--- src/rtl/display_scan_controller.sv ---
// Time-multiplexed scan of a packed BCD value onto a common-anode 7-segment bank,
// with frame-boundary double buffering and optional leading-zero blanking.
module display_scan_controller #(
  parameter int          NUM_DIGITS  = 4,
  parameter int          REFRESH_DIV = 100000,
  parameter logic [3:0]  BLANK_CODE  = 4'hF
) (
  input  logic                      clk,
  input  logic                      rst,
  input  logic [4*NUM_DIGITS-1:0]   bcd_in,
  input  logic                      load,
  input  logic                      lz_blank,
  output logic [3:0]                digit,
  output logic [NUM_DIGITS-1:0]     anode_n,
  output logic                      frame_start,
  output logic                      pending
);

  localparam int IDX_W = $clog2(NUM_DIGITS);
  localparam int DIV_W = $clog2(REFRESH_DIV);
  localparam logic [DIV_W-1:0] DIV_LAST = DIV_W'(REFRESH_DIV - 1);
  localparam logic [IDX_W-1:0] IDX_LAST = IDX_W'(NUM_DIGITS - 1);

  logic [DIV_W-1:0]        div_cnt,  div_cnt_next;
  logic [IDX_W-1:0]        idx,      idx_next;
  logic [4*NUM_DIGITS-1:0] shadow,   shadow_next;
  logic [4*NUM_DIGITS-1:0] display,  display_next;
  logic                    pending_next;
  logic                    frame_start_next;
  logic [3:0]              digit_next;
  logic [NUM_DIGITS-1:0]   anode_n_next;
  logic [NUM_DIGITS-1:0]   blank;
  logic                    all_zero;
  logic                    tick;
  logic                    boundary;

  // State register: every flop, including the buffers, returns to a known value on reset.
  always_ff @(posedge clk or posedge rst) begin
    if (rst) begin
      div_cnt     <= '0;
      idx         <= '0;
      shadow      <= '0;
      display     <= '0;
      pending     <= 1'b0;
      frame_start <= 1'b0;
      digit       <= 4'h0;
      anode_n     <= '1;
    end else begin
      // NOTE: non-blocking assignments so every flop samples pre-edge values.
      div_cnt     <= div_cnt_next;
      idx         <= idx_next;
      shadow      <= shadow_next;
      display     <= display_next;
      pending     <= pending_next;
      frame_start <= frame_start_next;
      digit       <= digit_next;
      anode_n     <= anode_n_next;
    end
  end

  // Next-state logic: divider, slot index and the shadow/display double buffer.
  always_comb begin
    // NOTE: defaults first so no path through this block can infer a latch.
    tick             = (div_cnt == DIV_LAST);
    boundary         = tick && (idx == IDX_LAST);
    div_cnt_next     = tick ? '0 : div_cnt + 1'b1;
    idx_next         = idx;
    shadow_next      = shadow;
    display_next     = display;
    pending_next     = pending;
    frame_start_next = boundary;

    if (tick)
      idx_next = (idx == IDX_LAST) ? '0 : idx + 1'b1;

    if (load)
      shadow_next = bcd_in;

    if (boundary) begin
      pending_next = 1'b0;
      if (load)
        display_next = bcd_in;
      else if (pending)
        display_next = shadow;
    end else if (load) begin
      pending_next = 1'b1;
    end
  end

  // Output logic from next-state values, so registered outputs track the current slot.
  always_comb begin
    all_zero = 1'b1;
    blank    = '0;
    for (int k = NUM_DIGITS - 1; k >= 0; k--) begin
      all_zero = all_zero && (display_next[4*k +: 4] == 4'h0);
      blank[k] = lz_blank && (k != 0) && all_zero;
    end

    digit_next = blank[idx_next] ? BLANK_CODE : display_next[4*int'(idx_next) +: 4];

    // Anodes stay dark for the first cycle of each slot to suppress ghosting.
    anode_n_next = '1;
    if (div_cnt_next != '0)
      anode_n_next[idx_next] = 1'b0;
  end

endmodule

--- config.mk ---
export PLATFORM = ihp-sg13g2
export DESIGN_NAME = display_scan_controller
export DESIGN_NICKNAME = d
export VERILOG_FILES = /design/src/rtl/display_scan_controller.sv
export SDC_FILE = /design/constraint.sdc
export NUM_CORES = 1
export LEC_CHECK = 0
export BUFFER_PORTS_ARGS = -buffer_cell sg13g2_buf_4
export CAP_MARGIN = 20
export CORE_ASPECT_RATIO = 0.5
export CORE_MARGIN = 35
export CORE_UTILIZATION = 60
export CTS_BUF_LIST = sg13g2_buf_4
export CTS_CLUSTER_DIAMETER = 50
export DETAILED_ROUTE_END_ITERATION = 16
export PLACE_DENSITY_LB_ADDON = 0.1
export SLEW_MARGIN = 10
export SYNTH_ARGS = -nofsm -noshare
export SYNTH_HDL_FRONTEND = slang
export SYNTH_SLANG_ARGS = --single-unit
--- constraint.sdc ---
create_clock -name clk -period 5.29 [get_ports clk]
set_clock_uncertainty 0.05 [all_clocks]
set_input_delay 0.2645 -clock clk [delete_from_list [all_inputs] [get_ports clk]]
set_output_delay 0.2645 -clock clk [all_outputs]
set_load 0.01 [all_outputs]
* After elaboration in Yosys (flattened, before gate mapping)
Cells that the tools add are included.
** Word-level totals
- Flip-flop bits (word level) :: 61
- Latch bits :: 0
- Memory bits (writable) :: 0
- ROM bits :: 0
- Bits of input ports :: 20
- Output and inout bits :: 10
- Word-level logic and storage cells :: 42
- Memories kept :: 0
** Cells by class
- Add/subtract/negate cells :: 2
- $mul :: 0
- Divide/modulo/power cells :: 0
- Order comparisons :: 2
- Equality and inequality tests :: 2
- Shift-type cells :: 1
- Multiplexer cells :: 14
- Bitwise gates (word level) :: 1
- Reductions and logical operators :: 12
** Operator list (count)
- 16-bit two-way mux :: 3
- 17-bit by 1-bit adder with 17-bit output, second input constant :: 1
- 17-bit == test, second input constant :: 1
- 17-bit two-way mux :: 1
- 17-bit nonzero test :: 1
- 16-bit by 5-bit indexed part select with 4-bit output :: 1
- 4-bit zero test :: 3
- 4-bit two-way mux :: 2
- 1-bit logical AND :: 7
- 1-bit two-way mux :: 4
- 2-bit two-way mux :: 2
- 4-bit NOT :: 1
- 2-bit by 3-bit less-than comparator with 1-bit output, second input constant :: 1
- 2-bit by 1-bit adder with 2-bit output, second input constant :: 1
- 1-bit binary-select mux with 2-bit select :: 1
- 1-bit demux with 2-bit select :: 1
- 2-bit == test, second input constant :: 1
- 2-bit by 1-bit greater-or-equal comparator with 1-bit output, second input constant :: 1
- 2-bit nonzero test :: 1

* Longest topological paths before layout
Gate-level depths: netlist of the first run.
- Depth after elaboration :: 10
- Mapped depth :: 9
- Gate-level depth less buffers :: 7

* Least setup slack after synthesis of the first run
Ideal clock, no wire load.
- Kind :: reg2reg
- From :: register div_cnt[1]
- To :: register digit[0]
- Arrival time :: 1494 ps
- Data required time :: 5124 ps
- Setup slack :: 3630 ps
- Stages on the path, launching flop included :: 10
- Period minus slack after synthesis :: 1660 ps
- Cell sequence :: dfrbpq_1 > and4_1 > buf_8 > and4_1 > nand4_1 > buf_4 > mux2_1 > or4_1 > nor3_2 > or2_1
** Between the ends
- Word-level cells in the longest chain between the ends :: 10
** Ends and longest elaborated chain
- start, declared :: RTL line 24 : logic [DIV_W-1:0] div_cnt, div_cnt_next;
- start signal, assigned :: RTL line 50 : div_cnt <= div_cnt_next;
- 17-bit == test * :: RTL line 64 : tick = (div_cnt == DIV_LAST);
- 1-bit logical AND :: RTL line 65 : boundary = tick && (idx == IDX_LAST);
- 16-bit two-way mux :: RTL line 79 : if (boundary) begin
- 4-bit zero test :: RTL line 95 : all_zero = all_zero && (display_next[4*k +: 4] == 4'h0);
- 1-bit logical AND (2 in series) :: RTL line 95
- 1-bit logical AND :: RTL line 96 : blank[k] = lz_blank && (k != 0) && all_zero;
- 1-bit binary-select mux with 2-bit select :: RTL line 99 : digit_next = blank[idx_next] ? BLANK_CODE : display_next[4*int'(idx_next) +: 4];
- 1-bit two-way mux (implied by the code) :: RTL line 99
- 4-bit two-way mux * :: RTL line 99
- via digit_next[0] :: RTL line 30 : logic [3:0] digit_next;
- end signal, assigned :: RTL line 56 : digit <= digit_next;
- end, declared :: RTL line 13 : output logic [3:0] digit,
Mark *: on every way through the listed nets, which the timed path passes. The rest lies on a longest branch. The select of a mux whose other input is x is not followed.
A chain may end at the register's enable or synchronous reset.

* Final worst setup path of the first run
- From :: register div_cnt[1]
- To :: register digit[3]
The elaborated chain is that of the path after synthesis.

==> results of run 1 <==
-- critical path: stages, from the launching register on --
cell and delay, ps:
dfrbpq_1 210, and4_1 260, and4_1 200, nand4_1 480, buf_1 260, buf_1 200
mux2_1 170, or4_1 200, nor3_2 160, or2_1 120
-- state kept, by name, indices dropped and copies added (netlist names) --
signal,flops
anode_n,4
shadow,16
pending,1
frame_start,1
digit,4
display,16
div_cnt,17
idx,2
-- power groups by stage --
stage	clock network, mW	logic (mW)	registers, mW
2_1_floorplan	0	0.0164	0.634
3_3_place_gp	0	0.0294	0.634
3_5_place_dp	0	0.0301	0.634
4_1_cts	0.228	0.0305	0.627
5_1_grt	0.246	0.0329	0.627
6_report	0.225	0.0298	0.627
-- per-stage QoR --
stage / area [um^2] / setup WS (ps)
detailed placement: 5680 / 2880
CTS: 5950 / 2850
global route: 5950 / 2680
finish: 5950 / 2870
global placement: 5680 / 2910
floorplan: 5250 / 3630
-- kinds of logic after synthesis --
family	after synthesis	share of synthesized area
and+or+nand+nor	74	0.130
DFF	61	0.570
muxes	45	0.175
buffers and inverters	34	0.0436
AOI/OAI and AO/OA	24	0.0436
xor gates and xnor gates	14	0.0387
-- synthesized netlist by cell type, types with 5 or more instances --
cell type and instances:
nor2b_1 6, xnor2_1 10, nand4_1 5, dfrbpq_1 61, nor4_1 5, buf_1 5
nor2_1 15, nand3_1 7, inv_1 25, nand2_1 14, a21oi_1 9, or2_1 6
o21ai_1 12, mux2_1 40, mux4_1 5
-- worst min path at each step --
stage,from,to,slack (ps),cells past startpoint
CTS,bcd_in[13],shadow[13],140,2
finish,bcd_in[13],shadow[13],150,2
floorplan,div_cnt[3],div_cnt[3],210,1
global placement,div_cnt[3],div_cnt[3],220,1
global route,bcd_in[13],shadow[13],120,2
detailed placement,div_cnt[0],div_cnt[0],240,1
-- routing by layer --
metal / wire (um) / global-route usage
Metal2: 4600 / 0.105
Metal3: 3810 / 0.0715
Metal4: 124 / 0
Metal5: 0 / 0
-- cell type report --
type / instances / area (um^2) / share of cell area
clock buffer: 17 / 247 / 0.0415
clock inverter: 3 / 16.3 / 0.00275
inverter: 25 / 136 / 0.0229
multi-input combinational: 157 / 2030 / 0.341
sequential: 61 / 2990 / 0.503
timing repair buffer: 44 / 530 / 0.0891
==> summary.txt, run 1 <==
Worst Setup SP: div_cnt[1]
Worst-Margin Slew: 548 ps
Antenna Nets Post-Route: 0
Switching Fraction: 0.139
Startpoint types: register
DP HPWL: 6.73 mm
Fin. Hold Viols: 0
Sink Count: 61
Final Total Pwr: 0.882 mW
First-pass GRT wire length: 13.6 mm
Pin count of the biggest net entering global routing: 17
WHS: 151 ps
Relative max-transition margin: 0.781
Power density cells: 148 mW/mm^2
Initial antenna violation count: 0
Achievable Freq: 0.413 GHz
Core Rows: 16
Post-route minimum period: 2420 ps
Share of power burned in registers: 0.712
Critical path endpoint category: register
Ys flop type: dfrbpq_1
Detailed Routing Iterations Pass 1: 4
Routed length per instance: 27.8 um
P&R area growth vs syn: 13.4%
CP max FO: 8
Yosys warnings: 1
Tcrit/Tclk final: 0.457
Comb pwr share: 0.034
Commonest cells after routing, fill and taps aside: dfrbpq_1, buf_4, mux2_1, inv_1
Vias in the first global route: 2077
Final Max Slew Viols: 0
Status: complete, but fails checks
Reg2Reg Depth: 9
Clock share of power: 0.255
Placer Congestion: 0.498
Chip height: 136 um
Reg2reg setup slack: 2870 ps
1st-iter DRT viols: 89
CTS Root Buffer Type: buf_4
Total Wirelength: 8.53 mm
Sequential fraction of the synthesis area: 0.570
Maxcap violations: 0
Setup TNS: 0 ps
Post-Layout Cell Count: 307
ANT cells: 0
Clk pin slew, worst setup/hold paths: 40 ps
# hold bufs at CTS: 0
Peak supply drop: 1.15 mV
H-tree Lvls: 4
Yosys top cell area share: 0.570
Static Leakage: 167 nW
Psw: 0.123 mW
Violated checks: max-fanout violations
Syn nets: 272
Vias: 1960
Final #Nets: 326
Commonest non-fill, non-tap cell in the layout: dfrbpq_1
DRC: 0
Worst skew pair latency: 280 ps
Max-fanout violation count: 1
Seq cells post-synth: 61
Core ar.: 0.00798 mm^2
Final Core Density: 0.745
Syn Inst Count: 252
PostCTS Resize Cnt: 0
I/O Buffers: 29
Initial Utilization: 0.657
Tap cells: 0
Cts bufs inserted: 17
Die Footprint: 0.0275 mm^2
Crit Path Category: reg2reg
Required time worst endpoint: 5400 ps
RR Endpoint: digit[3]
Data arrival, critical path: 2530 ps
Cell taking the most area after synthesis: dfrbpq_1
Worst hold path type: in2reg
Share of cells above drive strength 1: 0.153
CP Capture Point: digit[3]
DP Cell Count: 287
TritonCTS clock tree: built
R2r startpoint: div_cnt[1]
Syn Area/Cell: 20.8 um^2
Final setup violation count: 0
RSZ-0062 raised after global routing: false
I/O Pins: 30
GRT overflow: 0
Pint: 0.759 mW
Synth unique cells: 28
Vias/cell: 6.38
Top post-synthesis cells by area: dfrbpq_1, mux2_1, mux4_1, xnor2_1, inv_1
DIE WIDTH: 202 um
# fillers: 333
Post-CTS Setup Repair Bufs: 0
Post-Syn Area: 0.00525 mm^2
Total track usage: 0.0431
Max clock buf depth: 2
Power figures use the tool's default switching activity.
==> inputs of run 2 (changes only) <==
--- a/config.mk
+++ b/config.mk
@@ -9,7 +9,7 @@
 export CAP_MARGIN = 20
 export CORE_ASPECT_RATIO = 0.5
 export CORE_MARGIN = 35
-export CORE_UTILIZATION = 60
+export CORE_UTILIZATION = 59
 export CTS_BUF_LIST = sg13g2_buf_4
 export CTS_CLUSTER_DIAMETER = 50
 export DETAILED_ROUTE_END_ITERATION = 16
==> constraint.sdc (replaced) <==
create_clock -name clk -period 2.5 [get_ports clk]
set_clock_uncertainty 0.05 [all_clocks]
set_input_delay 0.125 -clock clk [delete_from_list [all_inputs] [get_ports clk]]
set_output_delay 0.125 -clock clk [all_outputs]
set_load 0.01 [all_outputs]
==> run 2 against run 1 <==
The run still ends with max-fanout violations unresolved; final cell count is 1.6% higher; highest routed layer unchanged; utilization is 0.18 points higher; die area rose by 0.97%; combinational power up 120%.
==> summary.txt, run 2 (synthesized netlist as in run 1, its figures left out) <==
Status: complete, but fails checks
Violated checks: max-fanout violations
H-tree Lvls: 4
Total Wirelength: 8.83 mm
Cts bufs inserted: 17
Crit Path Category: reg2reg
Sink Count: 61
Critical path endpoint category: register
I/O Buffers: 29
Relative max-transition margin: 0.823
Required time worst endpoint: 2620 ps
Final #Nets: 331
RSZ-0062 raised after global routing: false
Vias in the first global route: 2154
Worst setup margin: 381 ps
Setup TNS: 0 ps
I/O Pins: 30
Placer Congestion: 0.518
Worst skew pair latency: 280 ps
Fin area: 0.00600 mm^2
Vias: 1982
Vias/cell: 6.35
Detailed Routing Iterations Pass 1: 4
Commonest non-fill, non-tap cell in the layout: dfrbpq_1
DIE WIDTH: 203 um
CTS Root Buffer Type: buf_4
Core Rows: 16
Final setup violation count: 0
DP HPWL: 7.03 mm
Final Max Slew Viols: 0
Max-fanout violation count: 1
CP max FO: 8
First-pass GRT wire length: 14.4 mm
Commonest cells after routing, fill and taps aside: dfrbpq_1, buf_4, mux2_1, inv_1, buf_1
Startpoint types: register
Worst-Margin Slew: 443 ps
Static Leakage: 167 nW
Pin count of the biggest net entering global routing: 17
1st-iter DRT viols: 80
Fin. Hold Viols: 0
DRC: 0
Data arrival, critical path: 2230 ps
Worst hold path type: in2reg
Routed length per instance: 28.3 um
Die Footprint: 0.0278 mm^2
Achievable Freq: 0.472 GHz
Core ar.: 0.00804 mm^2
Initial Utilization: 0.652
Peak supply drop: 2.31 mV
PostCTS Resize Cnt: 0
GRT overflow: 0
Initial antenna violation count: 0
Metal4 Wirelength: 58 um
Total track usage: 0.0456
Routed wl Metal3: 4.06 mm
Antenna Nets Post-Route: 0
Chip height: 137 um
Max FFs per register: 17
P&R area growth vs syn: 14.5%
ANT cells: 0
Final Total Pwr: 1.86 mW
Clk pin slew, worst setup/hold paths: 40 ps
Post-place setup slack: 416 ps
Reg with most FFs: div_cnt
Tap cells: 0
Tcrit/Tclk final: 0.848
Power density cells: 310 mW/mm^2
Max clock buf depth: 2
TritonCTS clock tree: built
Largest regs: div_cnt (17), display (16), shadow (16)
Placed Area: 0.00571 mm^2
Maxcap violations: 0
Share of cells above drive strength 1: 0.157
Post-route minimum period: 2120 ps
Metal2 WL: 4.71 mm
==> run 2: critical path, stage by stage, from the launching register on <==
cell and delay (ps):
dfrbpq_1 220, nor4_1 240, nand4_1 160, buf_1 180, nor2_1 390, buf_1 230, inv_1 130, mux4_1 190
mux2_1 120, or2_1 100
==> run 2: where the power goes <==
group	total, mW	switching (mW)	internal, mW
Sequential	1.33	0.00348	1.32
Combinational	0.0665	0.0330	0.0335
Clock	0.469	0.219	0.250
==> run 2: routing by layer <==
metal,GRT usage,up-vias,part of all wire
Metal1,-,1041,-
Metal5,0,-,0
Metal2,0.108,921,0.53
Metal3,0.0779,20,0.46
Metal4,0,0,0.0066
==> run 2: final timing paths <==
path | from | cells after the start | slack, ps | to
max | div_cnt[13] | 9 | 380 | digit[0]
min | bcd_in[4] | 2 | 30 | shadow[4]
max reg2reg | div_cnt[13] | 9 | 380 | digit[0]
min reg2reg | div_cnt[1] | 1 | 250 | div_cnt[1]
max in group asynchronous | rst | 4 | 1730 | display[5]
min in group asynchronous | rst | 2 | 120 | div_cnt[0]
==> run 2: through the flow <==
step	hold WS [ps]	util	std cells
after floorplan	209	-	252
after global placement	224	0.710	290
after detailed placement	235	0.710	290
after CTS	3.42	0.743	310
after global routing	6.41	0.747	312
final	26.9	0.747	312
==> run 2: timing repair <==
item | 4_1_cts | 5_1_grt
hold buffers | 0 | 2
hold endpoints to repair | 0 | 2
setup buffers | 0 | 0
==> run 2: layout make-up <==
| type | instances | area, um^2 |
|---|---|---|
| clock buffers | 17 | 247 |
| clock inverters | 3 | 16.3 |
| fillers | 334 | 2040 |
| inverters | 25 | 136 |
| multi-input cells | 157 | 2030 |
| flip-flops and latches | 61 | 2990 |
| repair buffers | 49 | 588 |
==> inputs of run 3 (changes only) <==
--- a/config.mk
+++ b/config.mk
@@ -9,7 +9,7 @@
 export CAP_MARGIN = 20
 export CORE_ASPECT_RATIO = 0.5
 export CORE_MARGIN = 35
-export CORE_UTILIZATION = 59
+export CORE_UTILIZATION = 54
 export CTS_BUF_LIST = sg13g2_buf_4
 export CTS_CLUSTER_DIAMETER = 50
 export DETAILED_ROUTE_END_ITERATION = 16
==> constraint.sdc (replaced) <==
create_clock -name clk -period 1.9 [get_ports clk]
set_clock_uncertainty 0.05 [all_clocks]
set_input_delay 0.095 -clock clk [delete_from_list [all_inputs] [get_ports clk]]
set_output_delay 0.095 -clock clk [all_outputs]
set_load 0.01 [all_outputs]
==> run 3 against run 2 <==
Largest power group unchanged; the flow still finishes with violations (max-fanout violations); first-iteration DRC count decreased by 25%; clock power increased by 32%; critical path type unchanged; utilization decreased by 5.2 points; total power increased by 32%; flip-flop and latch count unchanged; combinational power increased by 49%; hold slack got worse by 11 ps; critical path depth unchanged; via count increased by 2.5%; global-route usage decreased by 0.43 points; sequential share of layout area decreased by 1.6 points.
==> summary.txt, run 3 (synthesized netlist as in run 1, its figures left out) <==
Chip height: 140 um
Cells along the critical path: and4_1 -> and4_1 -> nand4_1 -> buf_2 -> buf_2 -> mux2_1 -> a22oi_1 -> nor3_2 -> or2_1
Core ar.: 0.00894 mm^2
DRC: 0
Violated checks: max-fanout violations
Core Rows: 17
RSZ-0062 raised after global routing: false
Placed Area: 0.00576 mm^2
Max-fanout violation count: 1
P&R area growth vs syn: 18.4%
Worst setup margin: 120 ps
Clk pin slew, worst setup/hold paths: 40 ps
I/O Buffers: 29
Total Wirelength: 8.84 mm
Vias/cell: 6.19
Setup TNS: 0 ps
Power density cells: 397 mW/mm^2
Max FFs per register: 17
Largest regs: div_cnt (17), display (16), shadow (16)
Metal2 WL: 4.78 mm
Metal4 Wirelength: 124 um
WHS: 15.5 ps
Antenna Nets Post-Route: 0
Routed length per instance: 26.9 um
Worst path top cell family by delay: simple AND/OR/NAND/NOR gates
Data arrival, critical path: 1890 ps
Fin. Hold Viols: 0
Cts bufs inserted: 17
Final Core Density: 0.694
I/O Pins: 30
Tcrit/Tclk final: 0.937
# fillers: 412
Final Total Pwr: 2.47 mW
Worst-Margin Slew: 291 ps
1st-iter DRT viols: 60
Required time worst endpoint: 2010 ps
DP HPWL: 6.78 mm
Static Leakage: 210 nW
Reg2reg setup slack: 120 ps
Sink Count: 61
ANT cells: 0
Relative max-transition margin: 0.884
Routed wl Metal3: 3.92 mm
GRT overflow: 0
Peak supply drop: 2.81 mV
Startpoint types: register
Final #Nets: 347
CP peak stage delay: 260 ps
Max clock buf depth: 2
DP Cell Count: 296
Buf/Inv on CP: 2
Post-place setup slack: 98.0 ps
DIE WIDTH: 209 um
Initial antenna violation count: 0
Final Max Slew Viols: 0
Placer Congestion: 0.491
Crit Path Category: reg2reg
H-tree Lvls: 4
Worst skew pair latency: 280 ps
Share of cells above drive strength 1: 0.162
CP max stage cell: and4_1
Commonest non-fill, non-tap cell in the layout: dfrbpq_1
Fin area: 0.00621 mm^2
Worst hold path type: in2reg
TritonCTS clock tree: built
Reg with most FFs: div_cnt
Critical path endpoint category: register
CP max FO: 7
Tap cells: 0
Achievable Freq: 0.562 GHz
CTS Root Buffer Type: buf_4
Initial Utilization: 0.586
Commonest cells after routing, fill and taps aside: dfrbpq_1, buf_4, mux2_1, inv_1, buf_1
Pin count of the biggest net entering global routing: 17
Die Footprint: 0.0292 mm^2
Detailed Routing Iterations Pass 1: 4
Vias in the first global route: 2166
First-pass GRT wire length: 14.0 mm
Vias: 2031
Final setup violation count: 0
Post-route minimum period: 1780 ps
Maxcap violations: 0
Post-Layout Cell Count: 328
Status: complete, but fails checks
Total track usage: 0.0413
[run 3: worst reg2reg max path, stage delays in order, from the launching register on]
cell and delay, ps:
dfrbpq_1 220, and4_1 260, and4_1 200, nand4_1 130, buf_2 150, buf_2 150, mux2_1 170, a22oi_1 70
nor3_2 150, or2_1 120
[run 3: path summary, 6_finish.rpt]
path | cells after the start | end | startpoint
setup / recovery | 9 | digit[0] | div_cnt[1]
hold / removal | 3 | shadow[14] | bcd_in[14]
max in group asynchronous | 4 | idx[1] | rst
min in group asynchronous | 2 | div_cnt[2] | rst
hold reg to reg | 2 | display[1] | display[1]
setup reg to reg | 9 | digit[0] | div_cnt[1]
[run 3: area by class of cell]
cell class,instances,area (um^2),share of cell area
sequential,61,2990,0.481
multi-input combinational,157,2030,0.327
timing repair buffer,65,793,0.128
clock buffer,17,247,0.0397
inverter,25,136,0.0219
clock inverter,3,16.3,0.00263
[run 3: power breakdown]
part	total [mW]	switching, mW	internal [mW]
Combinational	0.0989	0.0441	0.0548
Sequential	1.75	0.00440	1.74
Clock	0.621	0.292	0.329
Total	2.47	0.340	2.13
[run 3: metal layers]
metal   vias to the layer above  track usage  part of all wire
Metal4                        2            0             0.014
Metal2                      932        0.100              0.54
Metal5                        -            0           0.00034
Metal1                     1074            -                 -
Metal3                       23       0.0684              0.44
[run 3: repair_timing]
| action | in CTS | in global routing |
|---|---|---|
| endpoints found under the setup margin | 0 | 9 |
| resized for setup | 0 | 1 |
| setup buffers | 0 | 1 |
| hold buffers | 7 | 4 |
| hold endpoints to repair | 7 | 4 |
